`config.mk`:
```
export PLATFORM = asap7
export DESIGN_NAME = cadence_gen
export DESIGN_NICKNAME = d
export VERILOG_FILES = /design/src/rtl/cadence_gen.sv
export SDC_FILE = /design/constraint.sdc
export NUM_CORES = 1
export LEC_CHECK = 0
export BUFFER_PORTS_ARGS = -buffer_cell BUFx2_ASAP7_75t_R
export CAP_MARGIN = 20
export CORE_MARGIN = 2
export CORE_UTILIZATION = 50
export CORNER = WC
export DETAILED_ROUTE_END_ITERATION = 7
export PLACE_DENSITY = 0.79
export REMOVE_ABC_BUFFERS = 1
export SYNTH_ARGS = -nofsm -noshare
export SYNTH_HDL_FRONTEND = slang
export SYNTH_SLANG_ARGS = --single-unit
export TNS_END_PERCENT = 30
```
`constraint.sdc`:
```
# times in ps, capacitances in fF
create_clock -name clk -period 680 [get_ports clk]
set_input_delay 68 -clock clk [delete_from_list [all_inputs] [get_ports clk]]
set_output_delay 68 -clock clk [all_outputs]
set_load 3 [all_outputs]
```
`src/rtl/cadence_gen.sv`:
```
// Pedal-cadence stimulus generator: square wave with a programmable half-period.
// Optional reed-contact bounce at each edge is built when CADENCE_GEN_BOUNCE_EN is defined.
module cadence_gen #(
    parameter int unsigned CNT_W = 24,
    parameter int unsigned REV_W = 16
) (
    input  logic             clk,
    input  logic             rst,
    input  logic             en,
    input  logic [CNT_W-1:0] half_per,
    input  logic [2:0]       bounce_cnt,
    input  logic [7:0]       bounce_len,
    output logic             cadence,
    output logic             rise_pls,
    output logic [REV_W-1:0] rev_cnt,
    output logic             busy
);

`ifdef CADENCE_GEN_BOUNCE_EN
    typedef enum logic [2:0] {StIdle, StLow, StBncR, StHigh, StBncF} state_e;
`else
    typedef enum logic [2:0] {StIdle, StLow, StHigh} state_e;
`endif

    state_e             state_q, state_d;
    logic [CNT_W-1:0]   cnt_q, cnt_d;
    logic               cad_q, cad_d;
    logic               rise_q, rise_d;
    logic [REV_W-1:0]   rev_q, rev_d;
    logic [CNT_W-1:0]   h_load;
    logic               expire;

    assign h_load = (half_per == '0) ? CNT_W'(1) : half_per;
    // Counter holds the clocks left in the phase, so a value of 1 (or 0) ends it this edge.
    assign expire = (cnt_q[CNT_W-1:1] == '0);

`ifdef CADENCE_GEN_BOUNCE_EN
    logic [7:0] seg_q, seg_d;
    logic [7:0] blen_q, blen_d;
    logic [2:0] pair_q, pair_d;
    logic [7:0] l_load;
    logic       new_lvl;
    logic       seg_end;

    assign l_load  = (bounce_len == '0) ? 8'd1 : bounce_len;
    assign new_lvl = (state_q == StBncR);
    assign seg_end = (seg_q[7:1] == '0);
`else
    logic unused_bnc;
    assign unused_bnc = ^{bounce_cnt, bounce_len};
`endif

    always_ff @(posedge clk) begin
        if (rst) begin
            state_q <= StIdle;
            cnt_q   <= '0;
            cad_q   <= 1'b0;
            rise_q  <= 1'b0;
            rev_q   <= '0;
`ifdef CADENCE_GEN_BOUNCE_EN
            seg_q   <= '0;
            blen_q  <= '0;
            pair_q  <= '0;
`endif
        end else begin
            state_q <= state_d;
            cnt_q   <= cnt_d;
            cad_q   <= cad_d;
            rise_q  <= rise_d;
            rev_q   <= rev_d;
`ifdef CADENCE_GEN_BOUNCE_EN
            seg_q   <= seg_d;
            blen_q  <= blen_d;
            pair_q  <= pair_d;
`endif
        end
    end

    always_comb begin
        state_d = state_q;
        cnt_d   = cnt_q;
        cad_d   = cad_q;
        rise_d  = 1'b0;
        rev_d   = rev_q;
`ifdef CADENCE_GEN_BOUNCE_EN
        seg_d   = seg_q;
        blen_d  = blen_q;
        pair_d  = pair_q;
`endif
        unique case (state_q)
            StIdle: begin
                cad_d = 1'b0;
                if (en) begin
                    state_d = StLow;
                    cnt_d   = h_load;
                end
            end
            StLow: begin
                if (!expire) begin
                    cnt_d = cnt_q - CNT_W'(1);
                end else if (!en) begin
                    state_d = StIdle;
                    cad_d   = 1'b0;
                end else begin
                    cad_d  = 1'b1;
                    rise_d = 1'b1;
                    rev_d  = rev_q + REV_W'(1);
`ifdef CADENCE_GEN_BOUNCE_EN
                    if (bounce_cnt != '0) begin
                        state_d = StBncR;
                        seg_d   = l_load;
                        blen_d  = l_load;
                        pair_d  = bounce_cnt;
                    end else begin
                        state_d = StHigh;
                        cnt_d   = h_load;
                    end
`else
                    state_d = StHigh;
                    cnt_d   = h_load;
`endif
                end
            end
            StHigh: begin
                if (!expire) begin
                    cnt_d = cnt_q - CNT_W'(1);
                end else begin
                    cad_d = 1'b0;
`ifdef CADENCE_GEN_BOUNCE_EN
                    if (bounce_cnt != '0) begin
                        state_d = StBncF;
                        seg_d   = l_load;
                        blen_d  = l_load;
                        pair_d  = bounce_cnt;
                    end else begin
                        state_d = StLow;
                        cnt_d   = h_load;
                    end
`else
                    state_d = StLow;
                    cnt_d   = h_load;
`endif
                end
            end
`ifdef CADENCE_GEN_BOUNCE_EN
            // Both bounce states share one sequencer; new_lvl is the level being entered.
            StBncR, StBncF: begin
                if (!seg_end) begin
                    seg_d = seg_q - 8'd1;
                end else if (cad_q == new_lvl) begin
                    cad_d = ~new_lvl;
                    seg_d = blen_q;
                end else if (pair_q[2:1] == '0) begin
                    cad_d   = new_lvl;
                    state_d = new_lvl ? StHigh : StLow;
                    cnt_d   = h_load;
                end else begin
                    cad_d  = new_lvl;
                    seg_d  = blen_q;
                    pair_d = pair_q - 3'd1;
                end
            end
`endif
            default: begin
                state_d = StIdle;
                cad_d   = 1'b0;
            end
        endcase
    end

    assign cadence  = cad_q;
    assign rise_pls = rise_q;
    assign rev_cnt  = rev_q;
    assign busy     = (state_q != StIdle);

endmodule

```
==> results.toml, run 1 <==
[sta]
worst_pin_slew_ps = 228
slew_viol_final = 0
min_period_ps = 591
final-setup-viol-count = 0
rsz0062_at_grt = "false"
fin_skew_ps = 10.2
hold_viol = 0
fin_setup_tns_ps = 0
max_clock_freq_ghz = 1.69
timing.final.crit_share_pct = 86.9
relSlewSlack_pct = 28.8

[route]
first_pass_iters = 4
drt_iter0_drc = 172
ant_nets = 0
vias = 4437
vias_per_cell = 8.17
drc = 0
wl_um = 1280
wl_per_cell_um = 2.35

[die]
dieHeight_um = 14.2
rows = 37
die_area_um2 = 201
core_area_um2 = 101
start_util_pct = 51.4
io_pins = 57
die_w_um = 14.2

[power]
p_switching_mw = 0.0695
seq_power_share_pct = 39.9
p_clk_share_pct = 15.7
p_leak_nw = 668
vdd.ir_drop.worst_mv = 1.16
p_sw_share_pct = 36.9
finalPower_mw = 0.188
p_comb_share_pct = 44.4
powerDensity_nw_per_um2 = 3430
intPower_mw = 0.118

[clock_tree]
hold_buffers = 0
cts_tree = "done"
cts_resized = 0
clk_latency_ps = 88
clockBufferDepth = 2
cts_buffers = 5
cts-root-buf = "BUFx2"
htreeDepth = 2
clk_pin_slew_ps = 73
clock-sinks = 44
postCtsSetupRepairBufs = 0

[logic_synthesis]
yosysUniqueCellTypes = 33
synth_seq_area_share_pct = 24.8
avgSynthCellArea_um2 = 0.114
synth_area_um2 = 51.8
ys_ff_latch = 44
yosysWarnings = 1
postSynthCellCount = 453

[setup_path]
crit_required_ps = 771
critical_path.slowest_cell = "DFFHQNx1"
cpPeakStageDelay_ps = 134
crit_path_max_fanout = 20
worst-setup-path-type = "register to register"
cp_common_cell = "OA211x2"
cp-end-kind = "register"
reg2regPathDepth = 6
worst_setup_path_start_kind = "register"
r2r-start = "cnt_q[12]"
cp.arrival_ps = 681
critical_path.cell_chain = "AND5x2, AND3x2, AOI21x1, OA211x2, AO221x1, OA211x2"
reg2reg_slack_ps = 89
r2r-end = "cnt_q[6]"

[cells_and_area]
final_util_pct = 54.3
final_common_cell = "BUFx2"
nets = 506
layout-drive-gt1-share_pct = 36.2
final_cell_mix = "BUFx2 (61), INVx1 (46), DFFHQNx1 (44)"
syn2layout_area_growth_pct = 5.80
num_antenna_cells = 0

[global_routing]
grt_max_degree = 27
grt_pass1_vias = 3939
grt_pass1_wl_um = 1970
gr-total-overflow = 0
grt.total_usage_pct = 7.46

[placement]
io_buffers = 45
gp_congestion = 0.594
dp_hpwl_um = 926

[flow_run]
cap_viol_max_count = 0

[run_status]
status = "finished clean"

[hold_path]
hp-class = "input port to register"
min_from = "rst"
whs_endpoint = "state_q[1]"
holdPathStages = 2
## final cells by class
cell class              instances  area, um2
fillers                       556       46.1
multi-input cells             315       33.2
flip-flops and latches         44       12.8
repair buffers                 56       4.08
well taps                      74       2.16
inverters                      46       2.01
clock buffers                   5      0.365
clock inverters                 3      0.219
## sequential cells by signal (all words and copies together), names as in the netlist
| register | count |
|---|---|
| rise_pls | 1 |
| state_q | 2 |
| cadence | 1 |
| cnt_q | 24 |
| rev_cnt | 16 |
## worst max path at each step
stage | start | endpoint
after CTS | state_q[1] | rev_cnt[10]
after global placement | cnt_q[11] | cnt_q[6]
final | cnt_q[12] | cnt_q[6]
after floorplan | state_q[1] | rev_cnt[12]
after detailed placement | state_q[1] | rev_cnt[12]
after global routing | state_q[1] | rev_cnt[10]
## synthesized netlist by cell type (all sizes together)
library cell / count / area, um2
BUF: 48 / 3.82
INV: 46 / 2.01
DFFHQN: 44 / 12.8
AO21: 41 / 3.59
AND2: 38 / 3.32
AND3: 35 / 3.08
NAND2: 25 / 2.19
OA211: 25 / 2.92
OR3: 19 / 1.66
OA21: 18 / 1.84
XNOR2: 17 / 2.74
AND4: 16 / 1.65
AO221: 14 / 2.04
AO32: 11 / 1.28
OR4: 10 / 1.02
AND5: 7 / 0.991
NOR2: 7 / 0.612
OAI21: 7 / 0.816
OR5: 5 / 0.583
AO22: 4 / 0.525
AOI21: 4 / 0.467
OR2: 4 / 0.350
AOI221: 3 / 0.612
NAND3: 2 / 0.321
AO31: 1 / 0.233
AOI211: 1 / 0.175
OA22: 1 / 0.146
## stage by stage
stage          hold WS (ps)  cells  setup WS, ps  cell area (um2)
2_1_floorplan          59.3    405          46.1             48.0
3_3_place_gp           95.5    535           114             54.2
3_5_place_dp           98.5    535           109             54.2
4_1_cts                10.0    543          95.5             54.8
5_1_grt                6.64    543          78.8             54.8
6_report               11.8    543          89.3             54.8
## power groups by stage
stage / combinational (mW) / clock, mW / sequential, mW
final: 0.0836 / 0.0295 / 0.0751
after global routing: 0.0865 / 0.0312 / 0.0755
after CTS: 0.0825 / 0.0294 / 0.0749
after detailed placement: 0.0823 / 0 / 0.0774
after global placement: 0.0814 / 0 / 0.0774
after floorplan: 0.0689 / 0 / 0.0761
## kinds of logic (layout without fill, tap and decap cells)
logic type      count (synthesis)  count (layout)  share of synthesized area [%]
compound gates                130             130                           28.2
xor+xnor                       17              17                           5.29
buf+inv                        94             110                           11.3
flops                          44              44                           24.8
simple gates                  168             168                           30.4
## metal layers
metal	wire length, um	track usage, %	up-vias
M1	-	-	1655
M2	426	16.6	2356
M3	630	15.6	385
M4	180	2.09	41
M5	39	1.65	0
M6	0	0	0
M7	0	0	-
## critical path, delay by kind of cell (launching register included)
family / cells / cell delay [ps]
AOI/OAI and AO/OA: 4 / 281
DFF: 1 / 134
and+or+nand+nor: 2 / 171
(Power assumes the default switching activity.)
==> inputs of run 2 (changes only) <==
--- a/config.mk
+++ b/config.mk
@@ -5,13 +5,15 @@
 export SDC_FILE = /design/constraint.sdc
 export NUM_CORES = 1
 export LEC_CHECK = 0
+export ABC_AREA = 1
 export BUFFER_PORTS_ARGS = -buffer_cell BUFx2_ASAP7_75t_R
 export CAP_MARGIN = 20
+export CORE_ASPECT_RATIO = 1.75
 export CORE_MARGIN = 2
 export CORE_UTILIZATION = 50
 export CORNER = WC
 export DETAILED_ROUTE_END_ITERATION = 7
-export PLACE_DENSITY = 0.79
+export PLACE_DENSITY = 0.78
 export REMOVE_ABC_BUFFERS = 1
 export SYNTH_ARGS = -nofsm -noshare
 export SYNTH_HDL_FRONTEND = slang
==> run 2 against run 1 <==
Synthesized cell count grew 7.7%; worst hold slack gained 1.2 ps; sequential power grew 8.5%; clock skew shrank 3.7 ps; critical endpoint is now rev_cnt[2].
==> results.toml, run 2 <==
[cells_and_area]
regMostFlops = "cnt_q"
largest_reg_flops = 24
fillCellCount = 609
final_common_cell = "NOR2x1"
syn2layout_area_growth_pct = 7.97
num_antenna_cells = 0
final_util_pct = 55.6
layout-drive-gt1-share_pct = 24.9
regArea_um2 = 12.8
multiInputGateArea_um2 = 38.4
final_cell_mix = "NOR2x1 (77), AO21x1 (62), NAND2x1 (51), BUFx2 (51)"
nets = 556

[sta]
fin_skew_ps = 6.49
rsz0062_at_grt = "false"
max_clock_freq_ghz = 1.80
slew_viol_final = 0
hold_viol = 0
timing.final.crit_share_pct = 81.8
worst_pin_slew_ps = 261
fin_setup_tns_ps = 0
final-setup-viol-count = 0
relSlewSlack_pct = 18.5
min_period_ps = 556

[power]
p_sw_share_pct = 41.0
intPower_mw = 0.129
seq_power_share_pct = 37.2
p_clk_share_pct = 15.4
p_comb_share_pct = 47.5
vdd.ir_drop.worst_mv = 1.18
p_switching_mw = 0.0900
p_leak_nw = 681
powerDensity_nw_per_um2 = 3600

[setup_path]
reg2regPathDepth = 9
reg2reg_slack_ps = 124
cp.arrival_ps = 620
worst-setup-path-type = "register to register"
worstPathBufferInverterCount = 1
cpPeakStageDelay_ps = 131
crit_start = "cnt_q[14]"
cp_top_family = "simple AND/OR/NAND/NOR gates"
critical_path.cell_chain = "NAND2x2, NOR2x2, NAND2x2, NOR3x2, OAI21x1, BUFx2, NOR2x2, AO21x1, AOI21x1"
crit_path_max_fanout = 10
cp-end-kind = "register"
r2r-end = "rev_cnt[2]"
crit_required_ps = 744
r2r-start = "cnt_q[14]"
critical_path.slowest_cell = "DFFHQNx1"
worst_setup_path_start_kind = "register"

[die]
io_pins = 57
die_w_um = 12.0
rows = 51
dieHeight_um = 18.0
core_area_um2 = 109
start_util_pct = 51.5
die_area_um2 = 217

[run_status]
status = "finished clean"

[clock_tree]
cts-root-buf = "BUFx4"
hold_buffers = 0
clk_pin_slew_ps = 43
clk_latency_ps = 86
clockBufferDepth = 2
cts_tree = "done"
clock-sinks = 44
postCtsSetupRepairBufs = 0
cts_resized = 0
cts_buffers = 5
htreeDepth = 2

[logic_synthesis]
synth_compound_area_share_pct = 29.3
postSynthCellCount = 488
synthTopCellsByCount = "NOR2x1 (77), AO21x1 (62), NAND2x1 (51)"
synth_comb_area_leader = "simple AND/OR/NAND/NOR gates"
synthXorXnorAreaFrac_pct = 3.99
synthAdderAreaFrac_pct = 0
synth_seq_area_share_pct = 22.8
avgSynthCellArea_um2 = 0.115
ys_ff_latch = 44
ys_async_sr_fraction_pct = 0
yosysUniqueCellTypes = 34
synthSimpleGateAreaFrac_pct = 34.9
yosysMostFrequentCell = "NOR2x1"
yosys_most_used_dff = "DFFHQNx1"
yosysWarnings = 1
synth_area_um2 = 56.3
synth_top_cell_by_area = "DFFHQNx1"
synth.top_cell.area_share_pct = 22.8
synthTopCellsByArea = "DFFHQNx1 (23%), NOR2x1 (12%), AO21x1 (9.6%)"

[route]
wl_per_cell_um = 1.92
first_pass_iters = 3
vias = 4118
m2_length_um = 387
wl_um = 1190
ant_nets = 0
drt_iter0_drc = 82
m4_length_um = 102
vias_per_cell = 6.63
wl_m3_um = 670
drc = 0

[hold_path]
holdPathStages = 3
whs_endpoint = "cnt_q[4]"
min_from = "half_per[4]"
hp-class = "input port to register"

[global_routing]
grt.total_usage_pct = 6.77
grt_pass1_wl_um = 1950
gr-total-overflow = 0
grt_max_degree = 32
grt_pass1_vias = 4052

[placement]
io_buffers = 45
dp_hpwl_um = 935
gp_congestion = 0.594

[flow_run]
cap_viol_max_count = 0
run 2: cell types whose count changed after synthesis, moves of 14 or more:
cell	previous run	this run
AOI21x1	4	42
NOR2x1	7	77
BUFx2	38	13
AND2x2	38	14
AO221x1	14	0
AO21x1	41	62
OR3x1	19	1
NAND2x1	25	51
AOI22x1	0	14
OA211x2	25	0
run 2: area by class of cell:
cell class                      instances  share of cell area [%]
Timing Repair Buffer                   52                    6.26
Inverter                               46                    3.36
Multi-Input combinational cell        369                    63.2
Clock inverter                          3                   0.360
Tap cell                              102                    4.89
Clock buffer                            5                   0.839
Sequential cell                        44                    21.1
run 2: routing by layer:
layer	GRT usage, %	share of wire, %	up-vias
M1	-	-	1670
M2	12.3	32	2227
M3	16.2	56	191
M4	2.25	8.5	30
M5	1.69	2.8	0
M6	0	0	0
M7	0	0	-
run 2: power by group through the flow:
| stage | logic, mW | clock network, mW | registers, mW |
|---|---|---|---|
| 3_5_place_dp | 0.104 | 0 | 0.0841 |
| 4_1_cts | 0.104 | 0.0341 | 0.0815 |
| 3_3_place_gp | 0.102 | 0 | 0.0839 |
| 6_report | 0.104 | 0.0337 | 0.0815 |
| 5_1_grt | 0.109 | 0.0360 | 0.0821 |
| 2_1_floorplan | 0.0889 | 0 | 0.0825 |
run 2: logic make-up (layout without fill, tap and decap cells):
family	Yosys count	after routing
AOI/OAI and AO/OA	154	154
xor gates and xnor gates	14	14
buffers and inverters	75	106
DFF	44	44
and+or+nand+nor	201	201
run 2: per-stage QoR:
stage,hold slack [ps],setup slack [ps],cell area [um2],instances,power (mW)
after global placement,84.6,136,60.1,613,0.186
after global routing,10.9,102,60.8,621,0.227
final,13.1,124,60.8,621,0.219
after floorplan,59.3,125,53.3,459,0.171
after detailed placement,86.7,131,60.1,613,0.188
after CTS,12.6,127,60.8,621,0.219
run 2: worst min-delay path, delay by kind of cell:
family | cells | cell delay, ps
compound gates | 2 | 30
buf+inv | 1 | 27
run 2: worst max-delay path by stage:
| stage | endpoint | slack [ps] | cells after the start |
|---|---|---|---|
| 4_1_cts | rev_cnt[2] | 127 | 9 |
| 2_1_floorplan | cnt_q[6] | 125 | 6 |
| 3_5_place_dp | rev_cnt[2] | 131 | 9 |
| 5_1_grt | rev_cnt[2] | 102 | 9 |
| 3_3_place_gp | rev_cnt[2] | 136 | 9 |
| 6_report | rev_cnt[2] | 124 | 9 |
==> inputs of run 3 (changes only) <==
==> constraint.sdc (replaced) <==
# times in ps, capacitances in fF
create_clock -name clk -period 570 [get_ports clk]
set_input_delay 57 -clock clk [delete_from_list [all_inputs] [get_ports clk]]
set_output_delay 57 -clock clk [all_outputs]
set_load 3 [all_outputs]
==> run 3 against run 2 <==
Combinational power rose by 33%; total power rose by 23%; clock power rose by 27%; critical endpoint unchanged; largest cell class unchanged.
==> results.toml, run 3 (synthesis gave the netlist of run 2 again) <==
[clock_tree]
clockBufferDepth = 2
clk_pin_slew_ps = 42
cts_buffers = 5
cts_resized = 0
htreeDepth = 2
cts-root-buf = "BUFx4"
cts_tree = "done"
postCtsSetupRepairBufs = 0
clock-sinks = 44
hold_buffers = 0
clk_latency_ps = 84

[route]
wl_per_cell_um = 1.93
wl_um = 1240
vias = 4217
ant_nets = 0
wl_m3_um = 697
first_pass_iters = 3
vias_per_cell = 6.56
drc = 0
m4_length_um = 107
m2_length_um = 387
drt_iter0_drc = 89

[die]
core_area_um2 = 109
start_util_pct = 51.5
die_w_um = 12.0
io_pins = 57
die_area_um2 = 217
rows = 51
dieHeight_um = 18.0

[hold_path]
hp-class = "input port to register"

[global_routing]
m2_usage_pct = 12.1
grt_pass1_wl_um = 1950
grt-busiest-layer = "M3"
use_m4_pct = 2.02
gr-total-overflow = 0
grt_max_degree = 40
grt_pass1_vias = 4111
grt.total_usage_pct = 6.89
use_m3_pct = 16.6

[setup_path]
crit_required_ps = 632
crit_path_max_fanout = 9
cp-end-kind = "register"
worst-setup-path-type = "register to register"
worst_setup_path_start_kind = "register"
reg2reg_slack_ps = 39
cp.arrival_ps = 593

[sta]
max_clock_freq_ghz = 1.88
fin_setup_tns_ps = 0
timing.final.crit_share_pct = 93.1
setup_slack_ps = 39.1
relSlewSlack_pct = 31.7
slew_viol_final = 0
hold_viol = 0
fin_hold_ws_ps = 4.26
rsz0062_at_grt = "false"
final-setup-viol-count = 0
fin_skew_ps = 7.05
worst_pin_slew_ps = 219
min_period_ps = 531

[placement]
gp_congestion = 0.611
io_buffers = 45
dp_hpwl_um = 992
pre_cts_slack_ps = 45.9

[cells_and_area]
fillCellCount = 617
layout-drive-gt1-share_pct = 27.9
final_util_pct = 57.3
nets = 578
largest_reg_flops = 24
final_common_cell = "NOR2x1"
syn2layout_area_growth_pct = 11.1
num_antenna_cells = 0
final_cell_mix = "NOR2x1 (77), BUFx2 (72), AO21x1 (62)"
regMostFlops = "cnt_q"

[power]
powerDensity_nw_per_um2 = 4320
vdd.ir_drop.worst_mv = 1.29
p_leak_nw = 713

[flow_run]
cap_viol_max_count = 0

[run_status]
status = "finished clean"
-- run 3: critical path, stage by stage, from the launching register on --
cell and delay [ps]:
DFFHQNx1 110, NAND2x2 44, NOR2x2 32, NAND2x2 39
NOR3x2 40, OAI21x1 77, BUFx2 79, NOR2x2 23
AO21x1 41, AOI21x1 19
-- run 3: report_power, final --
group	leakage (nW)	total [mW]	internal [mW]	switching, mW
Clock	13.1	0.0429	0.0180	0.0249
Combinational	583	0.138	0.0602	0.0770
Sequential	117	0.0900	0.0829	0.00693
Total	713	0.271	0.161	0.109
-- run 3: final cells by class --
type / instances / area [um2] / share of cell area [%]
multi-input cells: 369 / 38.4 / 61.4
flip-flops and latches: 44 / 12.8 / 20.5
repair buffers: 74 / 5.48 / 8.76
well taps: 102 / 2.97 / 4.75
inverters: 46 / 2.04 / 3.26
clock buffers: 7 / 0.744 / 1.19
clock inverters: 1 / 0.0729 / 0.116
-- run 3: path summary, 6_finish.rpt --
path / depth (start not counted) / endpoint / from
max reg2reg: 9 / rev_cnt[2] / cnt_q[8]
min: 3 / cnt_q[4] / half_per[4]
max: 9 / rev_cnt[2] / cnt_q[8]
min reg2reg: 1 / rev_cnt[2] / rev_cnt[2]
-- run 3: through the flow --
step | cells | instance area (um2) | total power, mW
final | 643 | 62.6 | 0.271
after global routing | 643 | 62.6 | 0.279
after CTS | 643 | 62.6 | 0.270
after detailed placement | 635 | 61.8 | 0.230
after global placement | 635 | 61.8 | 0.228
after floorplan | 459 | 53.3 | 0.204
-- run 3: metal layers --
layer | vias to the layer above | part of all wire [%]
M1 | 1714 | -
M2 | 2247 | 31
M3 | 218 | 56
M4 | 38 | 8.6
M5 | 0 | 4.0
M6 | 0 | 0
M7 | - | 0
